`src/rtl/booth_datapath.sv`:
```
// -----------------------------------------------------------------------------
// booth_datapath
//
// Radix-2 Booth signed-multiplier datapath for the 8-bit ALU. The ALU control
// unit drives one-hot micro-operation strobes. This block holds the operand and
// partial-product registers and reports the status bits the controller branches
// on.
//
// Ports
//   clk                 rising-edge clock
//   reset               synchronous, active-high reset (clears every register)
//   multiplicand        signed operand M, captured on booth_load
//   multiplier          signed operand Q, captured on booth_load
//   booth_load          initialise all registers from the operands
//   booth_add_en        A <= A + M
//   booth_sub_en        A <= A - M (wins over booth_add_en)
//   booth_shift_en      arithmetic right shift of {A,Q,Q_1}; dropped when
//                       add or sub is active in the same cycle
//   booth_count_en      decrement the iteration counter, saturating at zero
//   booth_bits          {Q[0], Q_1}, the Booth recoding pair
//   booth_counter_done  high while the iteration counter is zero
//   product             {A[WIDTH-1:0], Q}, the signed 2*WIDTH-bit product
//   product_valid       registered; set by the count strobe that finds the
//                       counter already at zero
// -----------------------------------------------------------------------------
module booth_datapath #(
   parameter int WIDTH = 8,
   parameter int CNT_W = 4
) (
   input  logic                 clk,
   input  logic                 reset,
   input  logic [WIDTH-1:0]     multiplicand,
   input  logic [WIDTH-1:0]     multiplier,
   input  logic                 booth_load,
   input  logic                 booth_add_en,
   input  logic                 booth_sub_en,
   input  logic                 booth_shift_en,
   input  logic                 booth_count_en,
   output logic [1:0]           booth_bits,
   output logic                 booth_counter_done,
   output logic [2*WIDTH-1:0]   product,
   output logic                 product_valid
);

   localparam logic [CNT_W-1:0] CNT_ZERO = {CNT_W{1'b0}};
   localparam logic [CNT_W-1:0] CNT_ONE  = {{(CNT_W-1){1'b0}}, 1'b1};
   localparam logic [CNT_W-1:0] CNT_INIT = CNT_W'(WIDTH - 1);
   localparam logic [WIDTH:0]   EXT_ZERO = {(WIDTH+1){1'b0}};
   localparam logic [WIDTH-1:0] OP_ZERO  = {WIDTH{1'b0}};

   // M and A carry one guard bit. This lets A - M stay representable when
   // M = -2^(WIDTH-1).
   logic [WIDTH:0]     m_r;
   logic [WIDTH:0]     a_r;
   logic [WIDTH-1:0]   q_r;
   logic               q1_r;
   logic [CNT_W-1:0]   count_r;
   logic               valid_r;

   logic [WIDTH:0]     m_s;
   logic [WIDTH:0]     a_s;
   logic [WIDTH-1:0]   q_s;
   logic               q1_s;
   logic [CNT_W-1:0]   count_s;
   logic               valid_s;

   // Next-state logic. Priority: load, then sub, then add, then shift. The
   // counter path runs independently of the arithmetic path.
   always_comb begin
      m_s     = m_r;
      a_s     = a_r;
      q_s     = q_r;
      q1_s    = q1_r;
      count_s = count_r;
      valid_s = valid_r;

      if (booth_load) begin
         m_s     = {multiplicand[WIDTH-1], multiplicand};
         a_s     = EXT_ZERO;
         q_s     = multiplier;
         q1_s    = 1'b0;
         count_s = CNT_INIT;
         valid_s = 1'b0;
      end else begin
         if (booth_sub_en) begin
            a_s = a_r - m_r;
         end else if (booth_add_en) begin
            a_s = a_r + m_r;
         end else if (booth_shift_en) begin
            // The sign of A is replicated, and the old Q_1 falls off the end.
            {a_s, q_s, q1_s} = {a_r[WIDTH], a_r, q_r};
         end else begin
            a_s = a_r;
         end

         if (booth_count_en) begin
            if (count_r != CNT_ZERO) begin
               count_s = count_r - CNT_ONE;
            end else begin
               // The counter saturates at zero. The count that finds it there
               // closes the multiply.
               valid_s = 1'b1;
            end
         end else begin
            count_s = count_r;
         end
      end
   end

   // State registers with synchronous reset.
   always_ff @(posedge clk) begin
      if (reset) begin
         m_r     <= EXT_ZERO;
         a_r     <= EXT_ZERO;
         q_r     <= OP_ZERO;
         q1_r    <= 1'b0;
         count_r <= CNT_ZERO;
         valid_r <= 1'b0;
      end else begin
         m_r     <= m_s;
         a_r     <= a_s;
         q_r     <= q_s;
         q1_r    <= q1_s;
         count_r <= count_s;
         valid_r <= valid_s;
      end
   end

   // Status and product views decoded directly from the registers.
   always_comb begin
      booth_bits         = {q_r[0], q1_r};
      booth_counter_done = (count_r == CNT_ZERO);
      product            = {a_r[WIDTH-1:0], q_r};
      product_valid      = valid_r;
   end

endmodule

```
`config.mk`:
```
export PLATFORM = ihp-sg13g2
export DESIGN_NAME = booth_datapath
export DESIGN_NICKNAME = d
export VERILOG_FILES = /design/src/rtl/booth_datapath.sv
export SDC_FILE = /design/constraint.sdc
export NUM_CORES = 1
export LEC_CHECK = 0
export BUFFER_PORTS_ARGS = -buffer_cell sg13g2_buf_2
export CORE_AREA = 24 24 115 118
export DETAILED_ROUTE_END_ITERATION = 8
export DIE_AREA = 0 0 139 142
export PLACE_DENSITY_LB_ADDON = 0.2
export SKIP_LAST_GASP = 1
export SLEW_MARGIN = 10
export SYNTH_ARGS = -nofsm -noshare
export SYNTH_HDL_FRONTEND = slang
export SYNTH_SLANG_ARGS = --single-unit
```
`constraint.sdc`:
```
create_clock -name clk -period 1.4 [get_ports clk]
set_input_delay 0.14 -clock clk [delete_from_list [all_inputs] [get_ports clk]]
set_output_delay 0.14 -clock clk [all_outputs]
set_load 0.02 [all_outputs]
```
==> run_results.csv, run 1 <==
group,metric,value,unit
grt,grt_pass1_wl,13280,um
synthesis,ys_warn_count,1,
place,placed_area,4714,um^2
min_path,holdCritStartpoint,"multiplicand[5]",
job,max_cap_viol_count,0,
setup_path,reg2reg_from,"a_r[4]",
run_status,outcome,"finished with violations",
timing,grt_setup_unrepaired,"true",
timing,tightest_slew,366.0,ps
setup_path,setup.worst_path.class,"reg2reg",
power,ir_drop,0.004374,V
die,taps,0,
route,vias,2253,
setup_path,crit_start,"a_r[4]",
setup_path,slowest_stage,"dfrbpq_2",
power,total_power,2.112,mW
synthesis,synth_top_area_frac,0.3655,
timing,layout_min_cycle_time,1438,ps
run_status,violations,"negative setup slack",
synthesis,synth-seq-area-share,0.3655,
layout,stdcell_count,414,
timing,clock.fmax,0.6955,GHz
power,clkPwrFrac,0.213,
timing,drv_fanout,0,
setup_path,worstPathMaxFanout,4,
setup_path,crit_cells,10,
route,wl_per_cell,20.69,um
power,leakagePower,219.5,nW
setup_path,reg2regPathDepth,10,
layout,layout_commonest_cell,"nand2_1",
die,die_w,139,um
timing,totalNegativeSetupSlack,-37.74,ps
setup_path,end_kind,"register",
die,die_area,19740,um^2
setup_path,critical_path_buf_inv_count,3,
power,combPwrFrac,0.177,
synthesis,synth_area,4155,um^2
die,initial_core_util,0.5049,
die,io-pin-count,43,
setup_path,worstReg2RegEnd,"a_r[8]",
clock_network,cts_inserted_buffers,9,
setup_path,crit_end,"a_r[8]",
timing,worst_slack,-37.74,ps
layout,nets,438,
power,internal_power,1.659,mW
place,io_buffers,42,
grt,grt_antenna_before_repair,0,
die,fp.coreArea,8230,um^2
timing,hold_violations,0,
power,seqPwrFrac,0.610,
power,p_sw,452.4,uW
layout,design_area,4990,um^2
setup_path,rrSetupSlack,-40,ps
power,powerDensity,423.3,nW/um^2
layout,areaGrowthSynthToFinish,20.09,%
setup_path,required,1500,ps
route,viasPerCell,5.442,
clock_network,cts_root_buf,"buf_4",
setup_path,cp_top_family,"simple AND/OR/NAND/NOR gates",
clock_network,clock_sinks,31,
layout,drive_gt1_frac,0.1812,
grt,gr-total-overflow,0,
clock_network,htreeDepth,3,
route,ant_nets,0,
clock_network,clk_pin_slew,40,ps
place,place_congestion,0.4881,
timing,slew_viol_final,0,
route,drc,0,
timing,max_slew_margin,0.8540,
timing,finalClockSkew,8.622,ps
synthesis,synth_area_leaders,"dfrbpq_1, nand2_1, a21oi_1",
setup_path,critPathLaunchType,"register",
route,first_pass_iters,4,
synthesis,ys_ff_latch,31,
clock_network,tritoncts,"built",
grt,grt_pass1_vias,2204,
synthesis,synth.avg_cell_area,13.67,um^2
die,placementRows,24,
place,hpwlAfterDp,6709,um
clock_network,ctsHoldBuffers,0,
timing,min_period_over_period,1.027,
clock_network,clk_latency,220,ps
min_path,worstHoldPathType,"in2reg",
grt,grt_usage,0.05976,
power,p_sw_frac,0.2142,
setup_path,crit_arrival,1540,ps
synthesis,syn_inst,304,
route,drtIter0Drc,173,
grt,grt_max_degree,9,
route,finalWirelength,8567,um
layout,diodes,0,
synthesis,ys_types,33,
setup_path,slowest_delay,200,ps
layout,fill_cells,486,
clock_network,clockBufferDepth,2,
synthesis,synth_top_area_cell,"dfrbpq_1",
layout,fin_util,0.6063,
place,dpl.cell_count,391,
setup_path,crit_chain,"buf_2 -> buf_1 -> inv_1 -> nand2_1 -> and2_1 -> nand3b_1 -> nand4_1 -> and4_1 -> nor4_2 -> mux2_1",
die,die-height,142,um
layout,layout_common_cells,"nand2_1, buf_2, buf_1",
timing,finalSetupViolCount,1,
==> registers in the layout, indices dropped and copies added, names as in the netlist <==
signal	count
count_r	4
m_r	8
q1_r	1
a_r	9
product_valid	1
q_r	8
==> worst min path at each step <==
stage	slack, ps	cells past startpoint	to
floorplan	250	2	m_r[7]
global placement	270	2	product_valid
detailed placement	280	2	product_valid
CTS	80	3	m_r[5]
global route	80	3	m_r[0]
finish	100	3	m_r[5]
==> through the flow <==
step                setup slack [ps]  hold slack (ps)
floorplan                      4.330            245.8
global placement               4.374            272.2
detailed placement            -35.79            277.2
CTS                           -11.80            82.09
global route                  -87.99            82.16
finish                        -37.74            96.06
==> cell families after synthesis <==
kind of cell / Yosys count / synth area share
simple gates: 135 / 0.2729
compound gates: 76 / 0.1816
mux: 4 / 0.01747
buf+inv: 40 / 0.1013
flops: 31 / 0.3655
other cells: 1 / 0.001747
xor+xnor: 17 / 0.05939
==> power by group through the flow <==
stage	registers [mW]	clock network, mW	logic, mW
after floorplan	1.30	0	0.264
after global placement	1.30	0	0.349
after detailed placement	1.30	0	0.354
after CTS	1.29	0.468	0.355
after global routing	1.29	0.512	0.416
final	1.29	0.450	0.373
==> metal layers <==
layer	wire, um	share of wire	GRT usage
Metal3	3636	0.42	0.09007
Metal4	217	0.025	0.0002391
Metal2	4705	0.55	0.1575
Metal5	8	0.00093	0
==> timing repair <==
| action | 4_1_cts | 5_1_grt |
|---|---|---|
| endpoints found under the setup margin | 3 | 5 |
| pin swaps | 4 | 17 |
| setup buffers | 3 | 10 |
| gates resized for setup | 4 | 10 |
| gates cloned | 0 | 0 |
==> worst register-to-register path, stage delays in order, from the launching register on <==
cell	delay [ps]
dfrbpq_2	200
buf_2	100
buf_1	90
inv_1	90
nand2_1	100
and2_1	100
nand3b_1	50
nand4_1	170
and4_1	150
nor4_2	100
mux2_1	180
==> area by class of cell <==
type / count / area (um^2) / share of cell area
inverters: 13 / 76.20 / 0.01527
flip-flops and latches: 31 / 1531 / 0.3069
repair buffers: 97 / 792.9 / 0.1589
tie cells: 31 / 225.0 / 0.04509
clock buffers: 9 / 130.6 / 0.02618
clock inverters: 1 / 5.443 / 0.001091
multi-input cells: 232 / 2228 / 0.4465
==> synth_stat cells, drive strengths merged <==
library cell	instances
nor3	12
and2	6
xnor2	13
tiehi	1
nand3b	2
o21ai	19
nand3	5
nand2b	11
and4	1
a21oi	40
nor4	4
and3	1
mux2	4
nor2	29
xor2	4
buf	27
nor2b	4
a22oi	7
inv	13
a21o	4
dfrbpq	31
nand2	53
nand4	2
a221oi	6
or2	5
No activity file was read; power rests on OpenSTA's default activity.
==> run 2: changes to the inputs <==
- MAX_ROUTING_LAYER: default -> Metal4
==> run 2 against run 1 <==
  * Largest power group unchanged
  * Combinational power about the same
  * Die area unchanged
  * Core utilization unchanged
  * Routed wire length up 0.44%
  * Global-route usage up 2.4 points
  * The run still ends with negative setup slack unresolved
==> run_results.csv, run 2 (synthesis results as in run 1) <==
group,metric,value,unit
route,first_pass_iters,4,
timing,totalNegativeSetupSlack,-43.28,ps
setup_path,critPathLaunchType,"register",
timing,drv_fanout,0,
timing,layout_min_cycle_time,1443,ps
layout,drive_gt1_frac,0.1812,
power,internal_power,1.659,mW
setup_path,crit_arrival,1550,ps
die,die_w,139,um
route,vias,2257,
clock_network,tritoncts,"built",
place,io_buffers,42,
layout,nets,438,
route,drtIter0Drc,146,
grt,grt_max_degree,9,
clock_network,clk_pin_slew,50,ps
route,ant_nets,0,
layout,layout_commonest_cell,"nand2_1",
grt,grt_pass1_vias,2207,
die,initial_core_util,0.5049,
layout,fin_util,0.6063,
die,io-pin-count,43,
route,wl_metal3,3676,um
timing,finalClockSkew,9.922,ps
setup_path,required,1500,ps
timing,hold_violations,0,
timing,max_slew_margin,0.8546,
die,fp.coreArea,8230,um^2
route,drc,0,
die,die_area,19740,um^2
timing,min_period_over_period,1.031,
timing,worst_slack,-43.28,ps
power,leakagePower,219.5,nW
power,total_power,2.116,mW
grt,grt_pass1_wl,13300,um
place,hpwlAfterDp,6709,um
power,combPwrFrac,0.177,
die,die-height,142,um
clock_network,clock_sinks,31,
run_status,violations,"negative setup slack",
timing,grt_setup_unrepaired,"true",
timing,tightest_slew,364.7,ps
setup_path,worstPathMaxFanout,4,
layout,layout_common_cells,"nand2_1, buf_2, buf_1",
power,ir_drop,0.004373,V
setup_path,crit_start,"a_r[4]",
run_status,outcome,"finished with violations",
clock_network,cts_inserted_buffers,9,
route,finalWirelength,8605,um
setup_path,end_kind,"register",
power,clkPwrFrac,0.214,
job,max_cap_viol_count,0,
clock_network,clockBufferDepth,2,
timing,slew_viol_final,0,
layout,regMostFlops,"a_r",
die,placementRows,24,
clock_network,htreeDepth,3,
power,powerDensity,424.1,nW/um^2
route,viasPerCell,5.452,
layout,reg_top3,"a_r (9), m_r (8), q_r (8)",
timing,finalSetupViolCount,1,
route,wl_per_cell,20.79,um
clock_network,cts_root_buf,"buf_4",
setup_path,setup.worst_path.class,"reg2reg",
clock_network,clk_latency,230,ps
die,taps,0,
grt,grt_antenna_before_repair,0,
timing,clock.fmax,0.6929,GHz
power,seqPwrFrac,0.609,
min_path,worstHoldPathType,"in2reg",
power,p_sw,456.5,uW
grt,grt_usage,0.08338,
route,wl_metal2,4746,um
layout,fill_cells,486,
layout,diodes,0,
layout,areaGrowthSynthToFinish,20.09,%
min_path,holdCritStartpoint,"multiplicand[5]",
place,place_congestion,0.6005,
layout,largest_reg_flops,9,
route,wl_metal4,183,um
grt,gr-total-overflow,0,
setup_path,reg2reg_from,"a_r[4]",
power,p_sw_frac,0.2157,
run 2: path summary, 6_finish.rpt:
check	depth (start not counted)	to	slack, ps
setup reg to reg	10	a_r[8]	-40
hold reg to reg	2	product_valid	280
setup / recovery	10	a_r[8]	-40
hold / removal	3	m_r[5]	90
run 2: layout make-up:
| type | instances | area (um^2) | area share |
|---|---|---|---|
| Clock buffer | 9 | 130.6 | 0.02618 |
| Clock inverter | 1 | 5.443 | 0.001091 |
| Inverter | 13 | 76.20 | 0.01527 |
| Multi-Input combinational cell | 232 | 2228 | 0.4465 |
| Sequential cell | 31 | 1531 | 0.3069 |
| Tie cell | 31 | 225.0 | 0.04509 |
| Timing Repair Buffer | 97 | 792.9 | 0.1589 |
run 2: timing repair:
| action | in CTS | in global routing |
|---|---|---|
| setup endpoints to repair | 3 | 5 |
| gates resized for setup | 4 | 10 |
| pin swaps | 4 | 17 |
| hold buffers | 0 | 0 |
| setup buffers | 3 | 10 |
run 2: worst max-delay path, stage by stage, from the launching register on:
cell	delay [ps]
dfrbpq_2	200
buf_2	90
buf_1	90
inv_1	90
nand2_1	100
and2_1	100
nand3b_1	50
nand4_1	170
and4_1	150
nor4_2	100
mux2_1	180
run 2: metal layers:
metal / GRT usage / part of all wire / vias to the layer above
Metal5: - / 0 / -
Metal3: 0.09042 / 0.43 / 40
Metal2: 0.1571 / 0.55 / 985
Metal4: 0.0002391 / 0.021 / 0
Metal1: - / - / 1232
run 2: power by group through the flow:
stage	sequential (mW)	combinational [mW]	clock, mW
global route	1.29	0.416	0.515
floorplan	1.30	0.264	0
finish	1.29	0.373	0.454
global placement	1.30	0.349	0
CTS	1.29	0.355	0.468
detailed placement	1.30	0.354	0
run 2: through the flow:
step	instances	worst slack (ps)	area (um^2)	hold slack (ps)
after floorplan	334	4.330	4373	245.8
after global placement	391	4.374	4714	272.2
after detailed placement	391	-35.79	4714	277.2
after CTS	404	-11.80	4886	82.09
after global routing	414	-88.07	4990	81.13
final	414	-43.28	4990	92.15
==> run 3: changes to the inputs <==
- PLACE_DENSITY: default -> 0.81
- PLACE_DENSITY_LB_ADDON: 0.2 -> default
==> run 3 against run 2 <==
  * The run still ends with negative setup slack unresolved
  * Critical path depth down 2
  * Power up 0.63%
  * Register-to-register slack about the same
  * Routed wire length up 1.2%
  * Core utilization up 0.48 points
  * Global-route usage up 0.33 points
  * Sequential cell count unchanged
  * Via count up 1.7%
  * Count of clock-buffer cells in the layout unchanged
  * Critical path type unchanged
  * Critical endpoint unchanged
==> run_results.csv, run 3 (synthesis results as in run 1) <==
group,metric,value,unit
run_status,outcome,"finished with violations",
run_status,violations,"negative setup slack",
route,first_pass_iters,4,
route,finalWirelength,8708,um
layout,largest_reg_flops,9,
power,seqPwrFrac,0.606,
route,viasPerCell,5.504,
place,io_buffers,42,
setup_path,reg2regPathDepth,8,
clock_network,cts_inserted_buffers,9,
die,placementRows,24,
grt,gr-total-overflow,0,
timing,drv_fanout,0,
timing,tightest_slew,340.8,ps
place,hpwlAfterDp,6770,um
min_path,whs_endpoint,"m_r[7]",
layout,reg_top3,"a_r (9), m_r (8), q_r (8)",
layout,areaGrowthSynthToFinish,21.05,%
die,initial_core_util,0.5049,
layout,layout_common_cells,"buf_1, nand2_1, buf_2",
job,max_cap_viol_count,0,
timing,finalSetupViolCount,2,
power,internal_power,1.665,mW
clock_network,htreeDepth,3,
power,combPwrFrac,0.180,
place,place_ws,-55.19,ps
power,clkPwrFrac,0.214,
timing,worst_slack,-28.63,ps
min_path,worstHoldPathType,"in2reg",
setup_path,required,1510,ps
timing,hold_violations,0,
timing,totalNegativeSetupSlack,-29.91,ps
timing,layout_min_cycle_time,1429,ps
setup_path,end_kind,"register",
setup_path,reg2reg_from,"m_r[4]",
timing,grt_setup_unrepaired,"true",
clock_network,clk_pin_slew,40,ps
setup_path,critPathLaunchType,"register",
clock_network,clockBufferDepth,2,
layout,diodes,0,
power,leakagePower,215.2,nW
timing,min_period_over_period,1.020,
die,die-height,142,um
layout,regMostFlops,"a_r",
grt,grt_pass1_vias,2279,
route,vias,2295,
die,taps,0,
route,drc,0,
die,die_w,139,um
die,fp.coreArea,8230,um^2
power,ir_drop,0.005616,V
layout,layout_commonest_cell,"buf_1",
route,ant_nets,0,
clock_network,tritoncts,"built",
min_path,hold_depth,3,
die,die_area,19740,um^2
setup_path,worstPathMaxFanout,7,
timing,slew_viol_final,0,
grt,grt_pass1_wl,13830,um
timing,clock.fmax,0.7000,GHz
grt,grt_antenna_before_repair,0,
setup_path,setup.worst_path.class,"reg2reg",
setup_path,worstReg2RegEnd,"a_r[8]",
setup_path,crit_arrival,1540,ps
route,wl_per_cell,20.88,um
timing,max_slew_margin,0.8641,
power,p_sw,464.2,uW
power,p_sw_frac,0.2180,
clock_network,cts_root_buf,"buf_4",
timing,finalClockSkew,7.119,ps
layout,drive_gt1_frac,0.1823,
route,drtIter0Drc,209,
clock_network,clock_sinks,31,
power,powerDensity,423.4,nW/um^2
setup_path,rrSetupSlack,-30,ps
layout,fill_cells,489,
clock_network,clk_latency,220,ps
place,place_congestion,0.6292,
min_path,holdCritStartpoint,"multiplicand[7]",
layout,nets,441,
grt,grt_usage,0.08667,
die,io-pin-count,43,
grt,grt_max_degree,9,
[run 3: cell type report]
type                            count  area, um^2  area share
Tie cell                           31       225.0     0.04473
Sequential cell                    31        1535      0.3052
Inverter                           13       76.20     0.01515
Multi-Input combinational cell    232        2234      0.4441
Timing Repair Buffer              100       823.7      0.1638
Clock inverter                      1       5.443    0.001082
Clock buffer                        9       130.6     0.02597
[run 3: worst max path at each step]
stage | startpoint | end | slack [ps] | depth (start not counted)
4_1_cts | m_r[4] | a_r[8] | -7 | 7
3_3_place_gp | m_r[0] | a_r[8] | 10 | 7
3_5_place_dp | m_r[0] | a_r[8] | -60 | 7
6_report | m_r[4] | a_r[8] | -30 | 8
5_1_grt | a_r[1] | a_r[4] | -120 | 10
2_1_floorplan | m_r[4] | a_r[8] | 4 | 9
[run 3: critical path, stage by stage, from the launching register on]
cell and delay, ps:
dfrbpq_2 210, o21ai_1 160, buf_1 120, a221oi_1 70
buf_2 120, nor3_2 120, mux2_1 200, nor4_2 150
mux2_1 180
[run 3: routing by layer]
layer	track usage	vias to the layer above	routed length [um]
Metal4	0.001913	0	329
Metal1	-	1239	-
Metal2	0.1638	989	4751
Metal3	0.09238	67	3628
Metal5	-	-	0
[run 3: stage by stage]
step                      cell area [um^2]    util  hold WS (ps)  std cells  power, mW
final                                 5030  0.6111         85.61        417      2.129
after global routing                  5030  0.6111         58.37        417      2.236
after CTS                             4919  0.5977         77.90        408      2.113
after detailed placement              4699  0.5710         275.5        389      1.652
after global placement                4699  0.5710         271.9        389      1.641
after floorplan                       4373       -         245.8        334      1.564
[run 3: repair_timing]
action | 4_1_cts | 5_1_grt
pin swaps | 11 | 27
setup buffers | 9 | 11
hold buffers | 0 | 0
setup endpoints to repair | 3 | 6
gates resized for setup | 6 | 12
[run 3: power groups by stage]
stage	Combinational [mW]	Clock [mW]	Sequential, mW
4_1_cts	0.362	0.463	1.29
5_1_grt	0.429	0.512	1.30
3_5_place_dp	0.354	0	1.30
2_1_floorplan	0.264	0	1.30
3_3_place_gp	0.345	0	1.30
6_report	0.383	0.455	1.29
